Note: the PDK is modified. The flow below ran on IHP SG13G2 with a modified .lib file, in which the cells' delays, pin capacitances and power were randomly rescaled. The results are therefore not those of the original IHP SG13G2. The other PDK files (.lef, .gds, wire RC) are unchanged.

`src/rtl/mem_port_arbiter.sv`:
```
// N-channel arbiter merging mp-style read/write/resp requesters onto one memory port.
// Round-robin or fixed-priority selection; one transaction in flight at a time.
module mem_port_arbiter #(
    parameter  int NUM_CH  = 2,
    parameter  int ADDR_W  = 32,
    parameter  int DATA_W  = 32,
    parameter  int RR_MODE = 1,
    localparam int GW      = (NUM_CH > 1) ? $clog2(NUM_CH) : 1,
    localparam int BE_W    = DATA_W / 8
) (
    input  logic                     clk,
    input  logic                     rst_n,
    input  logic [NUM_CH-1:0]        ch_read,
    input  logic [NUM_CH-1:0]        ch_write,
    input  logic [NUM_CH*ADDR_W-1:0] ch_address,
    input  logic [NUM_CH*DATA_W-1:0] ch_wdata,
    input  logic [NUM_CH*BE_W-1:0]   ch_byte_enable,
    output logic [NUM_CH-1:0]        ch_resp,
    output logic [DATA_W-1:0]        ch_rdata,
    output logic                     mem_read,
    output logic                     mem_write,
    output logic [ADDR_W-1:0]        mem_address,
    output logic [DATA_W-1:0]        mem_wdata,
    output logic [BE_W-1:0]          mem_byte_enable,
    input  logic [DATA_W-1:0]        mem_rdata,
    input  logic                     mem_resp,
    output logic [GW-1:0]            grant_idx,
    output logic                     busy
);

    // Handshake: a channel holds read/write (and its address/data) until it sees
    // its ch_resp pulse, then drops the request the following cycle. The memory
    // side sees mem_read/mem_write held until a single-cycle mem_resp.
    typedef enum logic [1:0] {IDLE, BUSY, TURN} state_t;

    state_t              state;
    state_t              state_next;
    logic [NUM_CH-1:0]   req;
    logic                any_req;
    logic [GW-1:0]       winner;
    logic [GW-1:0]       rr_ptr;
    logic [ADDR_W-1:0]   addr_a [NUM_CH];
    logic [DATA_W-1:0]   wdata_a [NUM_CH];
    logic [BE_W-1:0]     be_a [NUM_CH];

    for (genvar i = 0; i < NUM_CH; i++) begin : g_unpack
        assign addr_a[i]  = ch_address[i*ADDR_W +: ADDR_W];
        assign wdata_a[i] = ch_wdata[i*DATA_W +: DATA_W];
        assign be_a[i]    = ch_byte_enable[i*BE_W +: BE_W];
    end

    assign req     = ch_read | ch_write;
    assign any_req = |req;

    // Scan candidates starting at the RR pointer (or at 0 for fixed priority).
    always_comb begin
        logic [GW:0] cand;
        logic        found;
        winner = '0;
        found  = 1'b0;
        cand   = '0;
        for (int k = 0; k < NUM_CH; k++) begin
            cand = (RR_MODE != 0) ? ({1'b0, rr_ptr} + (GW+1)'(k)) : (GW+1)'(k);
            if (cand >= (GW+1)'(NUM_CH)) begin
                cand = cand - (GW+1)'(NUM_CH);
            end
            if (!found && req[cand[GW-1:0]]) begin
                found  = 1'b1;
                winner = cand[GW-1:0];
            end
        end
    end

    always_ff @(posedge clk or negedge rst_n) begin
        if (!rst_n) begin
            state <= IDLE;
        end else begin
            state <= state_next;
        end
    end

    always_comb begin
        state_next = state;
        case (state)
            IDLE:    if (any_req) state_next = BUSY;
            BUSY:    if (mem_resp) state_next = TURN;
            TURN:    state_next = IDLE;
            default: state_next = IDLE;
        endcase
    end

    always_ff @(posedge clk or negedge rst_n) begin
        if (!rst_n) begin
            mem_read        <= 1'b0;
            mem_write       <= 1'b0;
            mem_address     <= '0;
            mem_wdata       <= '0;
            mem_byte_enable <= '0;
            grant_idx       <= '0;
            rr_ptr          <= '0;
        end else begin
            case (state)
                IDLE: begin
                    if (any_req) begin
                        grant_idx       <= winner;
                        mem_address     <= addr_a[winner];
                        mem_wdata       <= wdata_a[winner];
                        mem_byte_enable <= be_a[winner];
                        // Read and write together is a write.
                        mem_write       <= ch_write[winner];
                        mem_read        <= ch_read[winner] & ~ch_write[winner];
                    end
                end
                BUSY: begin
                    if (mem_resp) begin
                        mem_read  <= 1'b0;
                        mem_write <= 1'b0;
                        if (RR_MODE != 0) begin
                            rr_ptr <= (grant_idx == GW'(NUM_CH - 1)) ? '0 : grant_idx + 1'b1;
                        end
                    end
                end
                default: ;
            endcase
        end
    end

    always_comb begin
        ch_resp = '0;
        if (state == BUSY && mem_resp) begin
            ch_resp[grant_idx] = 1'b1;
        end
    end

    assign ch_rdata = mem_rdata;
    assign busy     = (state == BUSY);

endmodule
```
`config.mk`:
```
export PLATFORM = ihp-sg13g2
export DESIGN_NAME = mem_port_arbiter
export DESIGN_NICKNAME = d
export VERILOG_FILES = /design/src/rtl/mem_port_arbiter.sv
export SDC_FILE = /design/constraint.sdc
export NUM_CORES = 1
export LEC_CHECK = 0
export BUFFER_PORTS_ARGS = -buffer_cell sg13g2_buf_2
export CAP_MARGIN = 10
export CORE_UTILIZATION = 35
export CTS_BUF_LIST = sg13g2_buf_16
export DETAILED_ROUTE_END_ITERATION = 8
export LIB_FILES = /design/modified/sg13g2_stdcell_typ_1p20V_25C.lib
export MAX_ROUTING_LAYER = Metal4
export PLACE_DENSITY = 0.68
export SYNTH_ARGS = -nofsm -noshare
export SYNTH_HDL_FRONTEND = slang
export SYNTH_SLANG_ARGS = --single-unit
```
`constraint.sdc`:
```
create_clock -name clk -period 1.7 [get_ports clk]
set_input_delay 0.17 -clock clk [delete_from_list [all_inputs] [get_ports clk]]
set_output_delay 0.17 -clock clk [all_outputs]
set_load 0.01 [all_outputs]
```
`ihp-sg13g2_excerpts/config.mk`:
```
# From ihp-sg13g2/config.mk (excerpt)
# A value set with ?= is a default, which the design's own settings replace.
export DONT_USE_CELLS += \
sg13g2_lgcp_1 \
sg13g2_sighold \
sg13g2_slgcp_1 \
sg13g2_dfrbp_2
export CORE_MARGIN ?= 17.5
export PLACE_DENSITY ?= 0.65
export MIN_ROUTING_LAYER    ?= Metal2
export MAX_ROUTING_LAYER    ?= Metal5
```
`ihp-sg13g2_excerpts/tech.lef`:
```
# From ihp-sg13g2/lef/sg13g2_tech.lef (excerpt)
LAYER Metal2
  TYPE ROUTING ;
  DIRECTION VERTICAL ;
  PITCH 0.48 ;
  WIDTH 0.20 ;
END Metal2
LAYER Metal3
  TYPE ROUTING ;
  DIRECTION HORIZONTAL ;
  PITCH 0.42 ;
  WIDTH 0.20 ;
END Metal3
LAYER Metal4
  TYPE ROUTING ;
  DIRECTION VERTICAL ;
  PITCH 0.48 ;
  WIDTH 0.20 ;
END Metal4
LAYER Metal5
  TYPE ROUTING ;
  DIRECTION HORIZONTAL ;
  PITCH 0.42 ;
  WIDTH 0.20 ;
END Metal5
# From ihp-sg13g2/lef/sg13g2_stdcell.lef (excerpt)
SITE CoreSite
  CLASS CORE ;
  SIZE 0.48 BY 3.78 ;
END CoreSite
```
`ihp-sg13g2_excerpts/setRC.tcl`:
```
# From ihp-sg13g2/setRC.tcl (excerpt)
# kohm/um and pF/um, for estimates until the routed wires are extracted.
set_layer_rc -layer Metal2 -resistance 2.53519E-03 -capacitance 1.69121E-04
set_layer_rc -layer Metal3 -resistance 1.54329E-03 -capacitance 1.82832E-04
set_layer_rc -layer Metal4 -resistance 6.31424E-04 -capacitance 1.66454E-04
set_layer_rc -layer Metal5 -resistance 6.84051E-04 -capacitance 8.57431E-05
set_wire_rc -signal -resistance 2.07259E-03 -capacitance 1.73072E-04
set_wire_rc -clock -resistance 2.48603E-03 -capacitance 1.44812E-04
```
`ihp-sg13g2_excerpts/modified/cells.lib`:
```
/* modified .lib (not the original values) */
/* An excerpt, not the whole library; the values are the modified ones that the flow read. Cells:
   for some kinds of gate, the type with the most instances after synthesis of run 1. Some cells of
   the worst setup path after synthesis of run 1 are included. Delay tables are given for some arcs
   of that path, cut to the rows and columns near its slews and loads. Where several tables fit an
   arc's edges, the slowest sets its delay; tables that set no delay on this path are left out.
   Further tables are examples, with their first few index points only. Everything else is left out.
   */
/* /design/modified/sg13g2_stdcell_typ_1p20V_25C.lib (modified) */
library (sg13g2_stdcell_typ_1p20V_25C) {
  delay_model : table_lookup;
  capacitive_load_unit (1,pf);
  leakage_power_unit : "1pW";
  time_unit : "1ns";
  voltage_unit : "1V";
  nom_voltage : 1.2;
  power_lut_template (POWER_7x7ds1) {
    variable_1 : input_transition_time;
    variable_2 : total_output_net_capacitance;
  }
  lu_table_template (TIMING_DELAY_7x7ds1) {
    variable_1 : input_net_transition;
    variable_2 : total_output_net_capacitance;
  }
  power_lut_template (passive_POWER_7x1ds1) {
    variable_1 : input_transition_time;
  }
  cell (sg13g2_a21o_1) {
    area : 12.7008;
    pin (X) {
      direction : "output";
      function : "((A1*A2)+B1)";
      timing () {
        related_pin : "A2";
        timing_sense : positive_unate;
        timing_type : combinational;
        when : "!B1";
        cell_fall (TIMING_DELAY_7x7ds1) {
          index_1 ("0.0186, 0.0966");
          index_2 ("0.001, 0.0234");
          values ( \
            "0.104575, 0.171634", \
            "0.137076, 0.20482" \
          );
        }
      }
    }
    pin (A1) {
      direction : "input";
      capacitance : 0.00222842;
    }
    pin (A2) {
      direction : "input";
      capacitance : 0.00230202;
    }
    pin (B1) {
      direction : "input";
      capacitance : 0.00215794;
    }
  }
  cell (sg13g2_a21oi_1) {
    area : 9.072;
    cell_leakage_power : 131.649;
    pin (Y) {
      direction : "output";
      function : "!((A1*A2)+B1)";
      internal_power () {
        related_pin : "B1";
        rise_power (POWER_7x7ds1) {
          index_1 ("0.0186, 0.0966");
          index_2 ("0.001, 0.0234, 0.039");
          values ( \
            "0.00171973, 0.00206285, 0.0020312", \
            "0.00167415, 0.00187201, 0.00190884" \
          );
        }
      }
    }
    pin (A1) {
      direction : "input";
      capacitance : 0.00247141;
    }
    pin (A2) {
      direction : "input";
      capacitance : 0.00250058;
    }
    pin (B1) {
      direction : "input";
      capacitance : 0.0023602;
    }
  }
  cell (sg13g2_a22oi_1) {
    area : 10.8486;
    pin (Y) {
      direction : "output";
      function : "!((A1*A2)+(B1*B2))";
      timing () {
        related_pin : "B1";
        timing_sense : negative_unate;
        timing_type : combinational;
        when : "(A1 * !A2)";
        cell_fall (TIMING_DELAY_7x7ds1) {
          index_1 ("0.0186, 0.0966");
          index_2 ("0.001, 0.0234, 0.039");
          values ( \
            "0.0408611, 0.137824, 0.2043", \
            "0.0676769, 0.176566, 0.243817" \
          );
        }
      }
    }
    pin (A1) {
      direction : "input";
      capacitance : 0.00254496;
    }
    pin (A2) {
      direction : "input";
      capacitance : 0.00253847;
    }
    pin (B1) {
      direction : "input";
      capacitance : 0.00249105;
    }
    pin (B2) {
      direction : "input";
      capacitance : 0.00247262;
    }
  }
  cell (sg13g2_and2_1) {
    area : 9.072;
    cell_leakage_power : 250.45;
    pin (X) {
      direction : "output";
      function : "(A*B)";
      timing () {
        related_pin : "A";
        timing_sense : positive_unate;
        timing_type : combinational;
        cell_rise (TIMING_DELAY_7x7ds1) {
          index_1 ("0.0186, 0.0966, 0.174");
          index_2 ("0.001, 0.0234");
          values ( \
            "0.0643086, 0.13103", \
            "0.0955326, 0.163198", \
            "0.116023, 0.184489" \
          );
        }
      }
    }
    pin (A) {
      direction : "input";
      capacitance : 0.0021866;
    }
    pin (B) {
      direction : "input";
      capacitance : 0.00218106;
    }
  }
  cell (sg13g2_buf_1) {
    area : 7.2576;
    cell_leakage_power : 141.206;
    pin (X) {
      direction : "output";
      function : "A";
    }
    pin (A) {
      direction : "input";
      capacitance : 0.00199178;
    }
  }
  cell (sg13g2_buf_2) {
    area : 9.072;
    pin (X) {
      direction : "output";
      function : "A";
      timing () {
        related_pin : "A";
        timing_sense : positive_unate;
        timing_type : combinational;
        cell_fall (TIMING_DELAY_7x7ds1) {
          index_1 ("0.0186, 0.0966, 0.174");
          index_2 ("0.001, 0.0468");
          values ( \
            "0.0659315, 0.132373", \
            "0.105115, 0.172961", \
            "0.130877, 0.20078" \
          );
        }
      }
    }
    pin (A) {
      direction : "input";
      capacitance : 0.00230495;
    }
  }
  cell (sg13g2_buf_8) {
    area : 23.5872;
    pin (X) {
      direction : "output";
      function : "A";
      timing () {
        related_pin : "A";
        timing_sense : positive_unate;
        timing_type : combinational;
        cell_fall (TIMING_DELAY_7x7ds1) {
          index_1 ("0.0186, 0.0966");
          index_2 ("0.001, 0.1872, 0.312");
          values ( \
            "0.0680841, 0.138871, 0.177446", \
            "0.108214, 0.180307, 0.218947" \
          );
        }
      }
    }
    pin (A) {
      direction : "input";
      capacitance : 0.00753789;
    }
  }
  cell (sg13g2_dfrbpq_1) {
    area : 48.9888;
    cell_leakage_power : 908.718;
    pin (Q) {
      direction : "output";
      function : "IQ";
      timing () {
        related_pin : "CLK";
        timing_sense : non_unate;
        timing_type : rising_edge;
        cell_rise (TIMING_DELAY_7x7ds1) {
          index_1 ("0.0186, 0.0966");
          index_2 ("0.001, 0.0234, 0.039");
          values ( \
            "0.132865, 0.188323, 0.225141", \
            "0.164801, 0.220747, 0.257664" \
          );
        }
      }
    }
    pin (CLK) {
      direction : "input";
      capacitance : 0.00252041;
      internal_power () {
        rise_power (passive_POWER_7x1ds1) {
          index_1 ("0.0186, 0.0966, 0.174");
          values ( \
            "0.0082851, 0.00799537, 0.00801517" \
          );
        }
      }
    }
    pin (D) {
      direction : "input";
      capacitance : 0.00129185;
    }
    pin (RESET_B) {
      direction : "input";
      capacitance : 0.00462886;
    }
    ff (IQ,IQN) {
      clear : "RESET_B'";
      clocked_on : "CLK";
      next_state : "D";
    }
  }
  cell (sg13g2_inv_1) {
    area : 5.4432;
    cell_leakage_power : 74.9738;
    pin (Y) {
      direction : "output";
      function : "!(A)";
      timing () {
        related_pin : "A";
        timing_sense : negative_unate;
        timing_type : combinational;
        cell_rise (TIMING_DELAY_7x7ds1) {
          index_1 ("0.0186, 0.0966, 0.174");
          index_2 ("0.001, 0.0234, 0.039");
          values ( \
            "0.0197421, 0.081501, 0.123012", \
            "0.0382401, 0.122284, 0.165448", \
            "0.0474809, 0.154589, 0.202788" \
          );
        }
      }
    }
    pin (A) {
      direction : "input";
      capacitance : 0.00298215;
    }
  }
  cell (sg13g2_mux2_1) {
    area : 18.144;
    cell_leakage_power : 224.168;
    pin (X) {
      direction : "output";
      function : "(!S*A0)+(S*A1)";
      timing () {
        related_pin : "A0";
        timing_sense : positive_unate;
        timing_type : combinational;
        cell_rise (TIMING_DELAY_7x7ds1) {
          index_1 ("0.0186, 0.0966, 0.174");
          index_2 ("0.001, 0.0234, 0.039");
          values ( \
            "0.0474351, 0.0898365, 0.116489", \
            "0.068758, 0.111359, 0.138069", \
            "0.083268, 0.126405, 0.153201" \
          );
        }
      }
    }
    pin (A0) {
      direction : "input";
      capacitance : 0.00291958;
    }
    pin (A1) {
      direction : "input";
      capacitance : 0.00302884;
    }
    pin (S) {
      direction : "input";
      capacitance : 0.00530283;
    }
  }
  cell (sg13g2_nand2_1) {
    area : 7.2576;
    cell_leakage_power : 102.369;
    pin (Y) {
      direction : "output";
      function : "!(A*B)";
      timing () {
        related_pin : "B";
        timing_sense : negative_unate;
        timing_type : combinational;
        cell_rise (TIMING_DELAY_7x7ds1) {
          index_1 ("0.0186, 0.0966");
          index_2 ("0.001, 0.0234, 0.039");
          values ( \
            "0.0288622, 0.0983583, 0.145554", \
            "0.0569379, 0.145486, 0.194034" \
          );
        }
      }
      internal_power () {
        related_pin : "B";
        rise_power (POWER_7x7ds1) {
          index_1 ("0.0186, 0.0966, 0.174");
          index_2 ("0.001, 0.0234, 0.039");
          values ( \
            "0.00203324, 0.00218702, 0.0021613", \
            "0.00187423, 0.00204513, 0.00205055", \
            "0.00199549, 0.00198085, 0.00201953" \
          );
        }
      }
    }
    pin (A) {
      direction : "input";
      capacitance : 0.00346312;
    }
    pin (B) {
      direction : "input";
      capacitance : 0.00357374;
    }
  }
  cell (sg13g2_nor2b_1) {
    area : 9.072;
    cell_leakage_power : 182.361;
    pin (Y) {
      direction : "output";
      function : "!(A+!B_N)";
      timing () {
        related_pin : "A";
        timing_sense : negative_unate;
        timing_type : combinational;
        cell_rise (TIMING_DELAY_7x7ds1) {
          index_1 ("0.0186, 0.0966, 0.174");
          index_2 ("0.001, 0.0234");
          values ( \
            "0.0250786, 0.119342", \
            "0.0413604, 0.144386", \
            "0.0501376, 0.168129" \
          );
        }
      }
    }
    pin (A) {
      direction : "input";
      capacitance : 0.00315736;
    }
    pin (B_N) {
      direction : "input";
      capacitance : 0.0024472;
    }
  }
  cell (sg13g2_o21ai_1) {
    area : 9.072;
    cell_leakage_power : 202.624;
    pin (Y) {
      direction : "output";
      function : "!((A1+A2)*B1)";
      timing () {
        related_pin : "A1";
        timing_sense : negative_unate;
        timing_type : combinational;
        cell_rise (TIMING_DELAY_7x7ds1) {
          index_1 ("0.0186, 0.0966");
          index_2 ("0.001, 0.0234, 0.039");
          values ( \
            "0.0454522, 0.152066, 0.225069", \
            "0.0648368, 0.174102, 0.247297" \
          );
        }
      }
    }
    pin (A1) {
      direction : "input";
      capacitance : 0.00414701;
    }
    pin (A2) {
      direction : "input";
      capacitance : 0.00410894;
    }
    pin (B1) {
      direction : "input";
      capacitance : 0.00394784;
    }
  }
  cell (sg13g2_or2_1) {
    area : 9.072;
    cell_leakage_power : 105.703;
    pin (X) {
      direction : "output";
      function : "(A+B)";
      timing () {
        related_pin : "A";
        timing_sense : positive_unate;
        timing_type : combinational;
        cell_fall (TIMING_DELAY_7x7ds1) {
          index_1 ("0.0186, 0.0966");
          index_2 ("0.001, 0.0234");
          values ( \
            "0.0723281, 0.122753", \
            "0.0952286, 0.146295" \
          );
        }
      }
    }
    pin (A) {
      direction : "input";
      capacitance : 0.00207375;
    }
    pin (B) {
      direction : "input";
      capacitance : 0.00192958;
    }
  }
}
```
# results with the modified .lib
# ---- Yosys cells after proc, flatten, opt, wreduce, memory -nomap -nowiden
# Index checks and enable logic that the tools add are counted.
dict set report classes {
  add_sub_neg 4
  n_mul 0
  n_div 0
  order_cmp 8
  n_eq_ne 3
  shifts 0
  n_mux 34
  bitwise 4
  reduce_logical 11
}
# operator n
set op_table {}
lappend op_table {{$mux W32} 6}
lappend op_table {{$mux W1} 18}
lappend op_table {{$mux W4} 3}
lappend op_table {{$lt A1 B2 Y1 const B} 4}
lappend op_table {{$mux W2} 3}
lappend op_table {{$reduce_and A2 Y1} 3}
lappend op_table {{$ge A2 B2 Y1 const B} 2}
lappend op_table {{$ne A2 B2 Y1 const B} 2}
lappend op_table {{$pmux W1 S2} 2}
lappend op_table {{$pmux W2 S2} 1}
lappend op_table {{$logic_and A1 B1 Y1} 3}
lappend op_table {{$reduce_and A3 Y1} 1}
lappend op_table {{$add A1 B1 Y2 const B} 1}
lappend op_table {{$eq A2 B1 Y1 const B} 1}
lappend op_table {{$ge A1 B2 Y1 const B} 1}
lappend op_table {{$logic_not A2 Y1} 1}
lappend op_table {{$not A1 Y2} 1}
lappend op_table {{$or A2 B2 Y2} 1}
lappend op_table {{$reduce_bool A2 Y1} 1}
lappend op_table {{$reduce_or A2 Y1} 1}
lappend op_table {{$sub A1 B1 Y1 const B} 2}
lappend op_table {{$add A1 B1 Y1 const B} 1}
lappend op_table {{$and A1 B1 Y1} 1}
lappend op_table {{$demux W1 S1} 1}
lappend op_table {{other kinds (3)} 3}
dict set report word_totals {
  regBits 74
  latchBits 0
  ram_bits 0
  rom_bits 0
  in_bits 175
  out_inout_bits 106
  elab_cells 72
  memories 0
}

# ---- Logic depth before layout (Yosys ltp)
# Gate-level depths: netlist of run 1.
dict set report logic_depth {
  word_depth 14
  depth_mapped 7
  ltp_nobuf 4
}

# ---- Worst setup path after synthesis of run 1
# OpenSTA, ideal clock, no wires.
dict set report synth_path {
  path_kind {in2reg}
  startpoint {in ch_read[0]}
  endpoint {reg mem_address[25]}
  setup_ns 0.108
  arrival_ns 0.728
  required_time_ns 1.592
  path_slack_ns 0.864
  stages 7
  n_path_buf 3
  path_cell_list {or2_1 -> a21o_1 -> buf_2 -> buf_8 -> buf_8 -> nand2_1 -> a22oi_1}
}
dict set report synth_between {
  elab_chain_cells 11
  elab_cells_between_ends 16
  cone_classes {10 x mux; 2 x bitwise; 4 x reduce/logical}
}
# item line_no
set synth_lines {}
lappend synth_lines {{start: declaration} 13} ;# input logic [NUM_CH-1:0] ch_read,
lappend synth_lines {{$or A2 B2 Y2 (*)} 52} ;# assign req = ch_read | ch_write;
lappend synth_lines {{$mux W1 (not written as such) (2 in series)} 67} ;# if (!found && req[cand[GW-1:0]]) begin
lappend synth_lines {{$mux W1} 67}
lappend synth_lines {{$logic_not A1 Y1} 67}
lappend synth_lines {{$logic_and A1 B1 Y1} 67}
lappend synth_lines {{$mux W1} 67}
lappend synth_lines {{$not A1 Y2 (not written as such)} 106} ;# mem_address <= addr_a[winner];
lappend synth_lines {{$mux W32 (not written as such) (3 in series)} 106}
lappend synth_lines {{end signal: assignment} 106}
lappend synth_lines {{end: declaration} 22} ;# output logic [ADDR_W-1:0] mem_address,
# Mark *: on every way between the ends. The rest lies on a longest branch, timed or not. The select of a mux whose other input is x is not followed.
# A chain may end at the register's enable or synchronous reset.

# ---- Worst setup path after layout of run 1
dict set report layout_path {
  startpoint {reg rr_ptr}
  endpoint {reg mem_wdata[14]}
}
dict set report layout_between {
  elab_chain_cells 12
  elab_cells_between_ends 20
  cone_classes {3 x add/sub; 2 x order compare; 12 x mux; 1 x bitwise; 2 x reduce/logical}
}
# item line_no
set layout_lines {}
lappend layout_lines {{start: declaration} 41} ;# logic [GW-1:0] rr_ptr;
lappend layout_lines {{start signal: assignment} 119} ;# rr_ptr <= (grant_idx == GW'(NUM_CH - 1)) ? '0 : grant_idx + 1'b1;
lappend layout_lines {{$ge A1 B2 Y1 or $sub A1 B1 Y1 (tied branches)} {64, 65}}
lappend layout_lines {{$mux W1} 64} ;# if (cand >= (GW+1)'(NUM_CH)) begin
lappend layout_lines {{$mux W1 (not written as such) (2 in series)} 67}
lappend layout_lines {{$mux W1} 67}
lappend layout_lines {{$logic_not A1 Y1} 67}
lappend layout_lines {{$logic_and A1 B1 Y1} 67}
lappend layout_lines {{$mux W1 (*)} 67}
lappend layout_lines {{$not A1 Y2 (not written as such) (*)} 107} ;# mem_wdata <= wdata_a[winner];
lappend layout_lines {{$mux W32 (not written as such) (*) (3 in series)} 107}
lappend layout_lines {{end signal: assignment} 107}
lappend layout_lines {{end: declaration} 23} ;# output logic [DATA_W-1:0] mem_wdata,
# Marked as above.

# ---- The excerpt's cells in the synthesized netlist of run 1
# cell_type n area_um2
set synth_cells_by_type {}
lappend synth_cells_by_type {dfrbpq_1 74 3625.2}
lappend synth_cells_by_type {a21oi_1 71 644.1}
lappend synth_cells_by_type {inv_1 71 386.5}
lappend synth_cells_by_type {nand2_1 70 508.0}
lappend synth_cells_by_type {a22oi_1 68 737.7}
lappend synth_cells_by_type {buf_1 41 297.6}
lappend synth_cells_by_type {buf_2 17 154.2}
lappend synth_cells_by_type {buf_8 5 117.9}
lappend synth_cells_by_type {o21ai_1 3 27.2}
lappend synth_cells_by_type {a21o_1 2 25.4}
lappend synth_cells_by_type {and2_1 2 18.1}
lappend synth_cells_by_type {nor2b_1 2 18.1}
lappend synth_cells_by_type {or2_1 2 18.1}
lappend synth_cells_by_type {mux2_1 1 18.1}
lappend synth_cells_by_type {{other types (6)} 8 79.8}
lappend synth_cells_by_type {total 437 6676.2}

# ---- Cell delays on the worst setup path before layout of run 1
# OpenSTA, ideal clock, no wires.
dict set report synth_path_start {
  path_kind {in2reg}
  port_arrival_ns 0.1700
}
# cell_type arc edge_in_out in_slew_ns fanout output_load_pF arc_delay_ns t_out_ns
set synth_path_arcs {}
lappend synth_path_arcs {or2_1 {A -> X} {fall -> fall} 0.0000 2 0.0072 0.0807 0.2507}
lappend synth_path_arcs {a21o_1 {A2 -> X} {fall -> fall} 0.0310 1 0.0023 0.1135 0.3643}
lappend synth_path_arcs {buf_2 {A -> X} {fall -> fall} 0.0265 6 0.0187 0.0957 0.4600}
lappend synth_path_arcs {buf_8 {A -> X} {fall -> fall} 0.0449 10 0.0383 0.0959 0.5559}
lappend synth_path_arcs {buf_8 {A -> X} {fall -> fall} 0.0331 10 0.0343 0.0882 0.6441}
lappend synth_path_arcs {nand2_1 {B -> Y} {fall -> rise} 0.0311 1 0.0026 0.0386 0.6827}
lappend synth_path_arcs {a22oi_1 {B1 -> Y} {rise -> fall} 0.0289 1 0.0013 0.0457 0.7284}
dict set report synth_capture {
  arrival_ns 0.7284
  required_time_ns 1.5925
  path_slack_ns 0.8640
}

# results with the modified .lib
==> results_dict.tcl, run 1 <==
set metrics [dict create \
    status "finished with violations" \
    violations "max-fanout violations" \
    cts_setup_buffers 0 \
    power_frac_comb_pct 33.5 \
    vias 3743 \
    crit_required_ns 1.80 \
    tightest_slew_ns 0.2410 \
    grt_max_degree 17 \
    dp_hpwl_um 14830 \
    cts_buffers 17 \
    finalSetupViolCount 0 \
    grt_first_pass_wirelength_um 27080 \
    drv_fanout 1 \
    netlist_area_sq_mm 0.006679 \
    register_area_sq_mm 0.003625 \
    drv_slew 0 \
    metal2_length_um 9566 \
    die_y_um 173.1 \
    wl_per_cell_um 26.53 \
    clkTransAtPathRegs_ns 0.03 \
    vias_per_cell 5.562 \
    synthesis.nets 612 \
    start_kind "flip-flop" \
    powerDensity_mw_per_mm2 796.6 \
    grt_pass1_vias 4022 \
    max_slew_margin_pct 90.39 \
    synth-seq-cells 74 \
    cts_tree "built" \
    final_antenna_net_count 0 \
    swShare_pct 30.01 \
    maxCapViolations 0 \
    p_int_w 0.005189 \
    pin_count 281 \
    gp_congestion 0.7171 \
    h-tree-depth 4 \
    grt_setup_unrepaired "no" \
    area_growth_pct 39.39 \
    hold_viol_final 0 \
    taps 0 \
    final_nets 844 \
    path_common_cell "buf_1" \
    worst-setup-path-type "flip-flop to flip-flop" \
    die_w_um 173.1 \
    overflow 0 \
    ir_drop_v 0.009139 \
    clockRootBuffer "buf_16" \
    p_sw_w 0.002226 \
    dpl_cell_area_sq_mm 0.008506 \
    fin_skew_ns 0.001720 \
    port_buffers 216 \
    hp-class "input port to flip-flop" \
    fmax_mhz 852.0 \
    cp_num_buf_inv 3 \
    multi_input_area_sq_mm 0.002097 \
    post-route-period-util_pct 69.04 \
    final_area_sq_mm 0.009310 \
    ys_warn_count 1 \
    cp-end-kind "flip-flop" \
    worstPathMaxFanout 8 \
    synth.distinct_cells 20 \
    drtPass1Iterations 5 \
    placed_cells 650 \
    drtIter0Drc 143 \
    cts.path.max_buffers 2 \
    ctsResizeCount 0 \
    stdcell_count 673 \
    cp_cell_sequence "inv_1, a21o_1, buf_1, buf_1, nand2_1, a22oi_1" \
    cp_slowest_cell "buf_1" \
    p_leak_nw 683.4 \
    drc_errors 0 \
    arrival_ns 1.28 \
    antenna_found_initial 0 \
    drive_above_1_share_pct 34.92 \
    start_util_pct 35.63 \
    avgSynthCellArea_sq_um 15.28 \
    fin_tns_setup_ns 0 \
    syn_inst 437 \
    gr-usage-all-layers_pct 10.99 \
    min_period_ns 1.174 \
    diodes 0 \
    pwr-share-clk_pct 27.1 \
    critical_path.top_delay_family "buffers and inverters" \
    core-area_sq_mm 0.01875 \
    fillers 1113 \
    metal3_length_um 8033 \
    cts_hold_buf 0 \
    cts.sinks 74 \
    drt-total-wl_um 17860 \
    clk_latency_ns 0.22 \
    std_cell_rows 36 \
    yosysSeqAreaShare_pct 54.30 \
    fp.dieArea_sq_mm 0.02998 \
    metal4_wirelength_um 257 \
    sequentialPowerShare_pct 39.4 \
    slowest_delay_ns 0.24 \
]
stage by stage:
stage / utilization, % / power (W) / hold WS, ns / setup WS [ns]
2_1_floorplan: - / 0.004284 / 0.2294 / 0.8641
6_report: 49.66 / 0.007416 / 0.08541 / 0.5263
3_5_place_dp: 45.37 / 0.005423 / 0.2512 / 0.4066
5_1_grt: 49.66 / 0.007885 / 0.07386 / 0.3766
3_3_place_gp: 45.37 / 0.005335 / 0.2487 / 0.4704
4_1_cts: 49.66 / 0.007464 / 0.07351 / 0.5075
kinds of logic (layout without fill, tap and decap cells):
| family | count (synthesis) | in the layout | synth area share [%] |
|---|---|---|---|
| flip-flops | 74 | 74 | 54.30 |
| AND/OR/NAND/NOR | 83 | 83 | 9.403 |
| buffers and inverters | 134 | 370 | 14.32 |
| AO/OA/AOI/OAI | 145 | 145 | 21.70 |
| multiplexers | 1 | 1 | 0.2718 |
synth_stat cells:
cell,count,area share (%)
mux2_1,1,0.27
a21oi_2,1,0.22
dfrbpq_1,74,54
o21ai_1,3,0.41
a21oi_1,71,9.6
nor2_1,2,0.22
buf_1,41,4.5
or2_1,2,0.27
nand3_1,1,0.14
a22oi_1,68,11
nor2b_1,2,0.27
a21o_1,2,0.38
or3_1,1,0.19
nand2_1,70,7.6
buf_8,5,1.8
buf_2,17,2.3
nor4_1,1,0.16
and2_1,2,0.27
nand2b_1,2,0.27
inv_1,71,5.8
final timing paths:
path / start / cells past startpoint / slack (ns) / endpoint
max in group asynchronous: rst_n / 3 / 0.96 / mem_address[29]
min reg2reg: mem_read / 2 / 0.26 / mem_read
min in group asynchronous: rst_n / 1 / 0.19 / mem_wdata[13]
min: mem_resp / 2 / 0.09 / state[0]
max: rr_ptr / 6 / 0.53 / mem_wdata[14]
max reg2reg: rr_ptr / 6 / 0.53 / mem_wdata[14]
layer usage:
layer   share of wire [%]  GRT usage [%]  up-vias
Metal1                  -              -     1949
Metal2                 54          19.63     1730
Metal3                 45          12.68       64
Metal4                1.4         0.1349        0
Metal5                  0              -        -
layout by cell type (no fill, tap or decap):
| cell type | n |
|---|---|
| or3_1 | 1 |
| nor2_1 | 2 |
| o21ai_1 | 3 |
| buf_16 | 17 |
| a21oi_2 | 1 |
| nand2b_1 | 2 |
| nor2b_1 | 2 |
| a21o_1 | 2 |
| nor4_1 | 1 |
| buf_2 | 217 |
| a21oi_1 | 71 |
| nand3_1 | 1 |
| nand2_1 | 70 |
| mux2_1 | 1 |
| or2_1 | 2 |
| and2_1 | 2 |
| inv_1 | 77 |
| a22oi_1 | 68 |
| buf_1 | 59 |
| dfrbpq_1 | 74 |
state kept, by name, indices dropped and copies added, names as in the netlist:
register	cells
state	2
mem_write	1
mem_wdata	32
mem_read	1
mem_byte_enable	4
grant_idx	1
rr_ptr	1
mem_address	32
cell type report:
class / count / share of cell area [%]
Multi-Input combinational cell: 229 / 22.53
Timing Repair Buffer: 276 / 25.75
Sequential cell: 74 / 38.94
Clock buffer: 17 / 8.283
Clock inverter: 6 / 0.3508
Inverter: 71 / 4.151
power groups by stage:
| stage | combinational [W] | sequential [W] | clock, W |
|---|---|---|---|
| after floorplan | 0.00122 | 0.00307 | 0 |
| after global placement | 0.00242 | 0.00292 | 0 |
| after detailed placement | 0.00249 | 0.00293 | 0 |
| after CTS | 0.00250 | 0.00293 | 0.00204 |
| after global routing | 0.00278 | 0.00299 | 0.00211 |
| final | 0.00249 | 0.00292 | 0.00201 |
No activity file was read; power rests on OpenSTA's default activity.
==> run 2: changes to the inputs <==
==> constraint.sdc (replaced) <==
create_clock -name clk -period 1.1 [get_ports clk]
set_input_delay 0.11 -clock clk [delete_from_list [all_inputs] [get_ports clk]]
set_output_delay 0.11 -clock clk [all_outputs]
set_load 0.01 [all_outputs]
# results with the modified .lib
==> results_dict.tcl, run 2 (synthesis results as in run 1) <==
set metrics [dict create \
    r2r-start "rr_ptr" \
    fp.dieArea_sq_mm 0.02998 \
    timing.hold.ws_ns 0.02835 \
    vias_per_cell 5.391 \
    pin_count 281 \
    r2r_slack_ns 0.1 \
    post-route-period-util_pct 91.09 \
    vias 3677 \
    ir_drop_v 0.02000 \
    finalSetupViolCount 0 \
    h-tree-depth 4 \
    maxCapViolations 0 \
    powerDensity_mw_per_mm2 1234 \
    hold_viol_final 0 \
    drtPass1Iterations 4 \
    core-area_sq_mm 0.01875 \
    cts_setup_buffers 0 \
    final_nets 853 \
    worstPathMaxFanout 8 \
    gr-usage-metal3_pct 12.72 \
    fin_skew_ns 0.003898 \
    violations "max-fanout violations" \
    r2r_cells 6 \
    layout_common_cells "buf_2, inv_1, dfrbpq_1" \
    rr_endpoint "mem_address[20]" \
    drtIter0Drc 156 \
    hp-class "input port to flip-flop" \
    tightest_slew_ns 0.2567 \
    die_w_um 173.1 \
    gp_congestion 0.7230 \
    gr-usage-all-layers_pct 11.20 \
    grt_first_pass_wirelength_um 27200 \
    arrival_ns 1.10 \
    drv_fanout 1 \
    wl_per_cell_um 26.73 \
    taps 0 \
    status "finished with violations" \
    cts_tree "built" \
    startpoint "rr_ptr" \
    drt-total-wl_um 18230 \
    port_buffers 216 \
    grt_setup_unrepaired "no" \
    overflow 0 \
    grtUsagemetal2_pct 20.26 \
    drive_above_1_share_pct 37.39 \
    diodes 0 \
    clockRootBuffer "buf_16" \
    fin_tns_setup_ns 0 \
    final_antenna_net_count 0 \
    cts_hold_buf 0 \
    top_regs "mem_address (32), mem_wdata (32), mem_byte_enable (4)" \
    drc_errors 0 \
    final_common_cell "buf_2" \
    die_y_um 173.1 \
    start_util_pct 35.63 \
    critPathCapture "mem_address[20]" \
    use_metal4_pct 0.1498 \
    cp-end-kind "flip-flop" \
    max_slew_margin_pct 89.76 \
    ctsResizeCount 0 \
    cts_buffers 17 \
    cts.path.max_buffers 2 \
    cts.sinks 74 \
    antenna_found_initial 0 \
    clk_latency_ns 0.22 \
    p_leak_nw 679.3 \
    dp_hpwl_um 15330 \
    clkTransAtPathRegs_ns 0.03 \
    worst-setup-path-type "flip-flop to flip-flop" \
    busiest_layer "Metal2" \
    area_growth_pct 42.43 \
    grt_pass1_vias 3959 \
    drv_slew 0 \
    crit_required_ns 1.20 \
    std_cell_rows 36 \
    fmax_mhz 998.1 \
    start_kind "flip-flop" \
    grt_max_degree 17 \
    min_period_ns 1.002 \
]
[run 2: changes by cell type in the layout (fill, tap and decap cells not counted), sizes merged]
cell	change
buf	+9
[run 2: worst min path at each step]
stage             startpoint           end  slack [ns]  depth (start not counted)
2_1_floorplan       mem_resp      state[0]        0.17                          1
3_3_place_gp   mem_rdata[10]  ch_rdata[10]        0.22                          0
3_5_place_dp   mem_rdata[10]  ch_rdata[10]        0.22                          0
4_1_cts             mem_resp      state[0]        0.02                          2
5_1_grt             mem_resp      state[0]        0.02                          2
6_report            mem_resp      state[0]        0.03                          2
[run 2: cell type report]
type,count,area (sq um)
clock inverter,6,32.66
multi-input combinational,229,2097
timing repair buffer,285,2600
clock buffer,17,771.1
sequential,74,3625
fill,1099,9233
inverter,71,386.5
[run 2: per-stage QoR]
step | std cells | instance area (sq um) | util, % | total power, W | worst slack, ns
after floorplan | 437 | 6679 | - | 0.006621 | 0.3081
after global placement | 659 | 8709 | 46.46 | 0.008503 | 0.08857
after detailed placement | 659 | 8709 | 46.46 | 0.008653 | 0.03986
after CTS | 682 | 9513 | 50.75 | 0.01182 | 0.08450
after global routing | 682 | 9513 | 50.75 | 0.01247 | 0.008137
final | 682 | 9513 | 50.75 | 0.01174 | 0.09805
[run 2: worst max-delay path: stages, from the launching register on]
cell and delay (ns):
dfrbpq_1 0.17, inv_1 0.05, a21o_1 0.15, buf_2 0.14
buf_2 0.16, nand2_1 0.09, a22oi_1 0.11
[run 2: where the power goes]
group / switching, W / internal, W
sequential: 0.000426 / 0.00411
clock: 0.000839 / 0.00227
combinational: 0.00222 / 0.00188
total: 0.00349 / 0.00825
[run 2: per-layer routing]
layer	routed length, um	vias to the layer above
Metal1	-	1969
Metal2	9812	1631
Metal3	8109	77
Metal4	311	0
Metal5	0	-
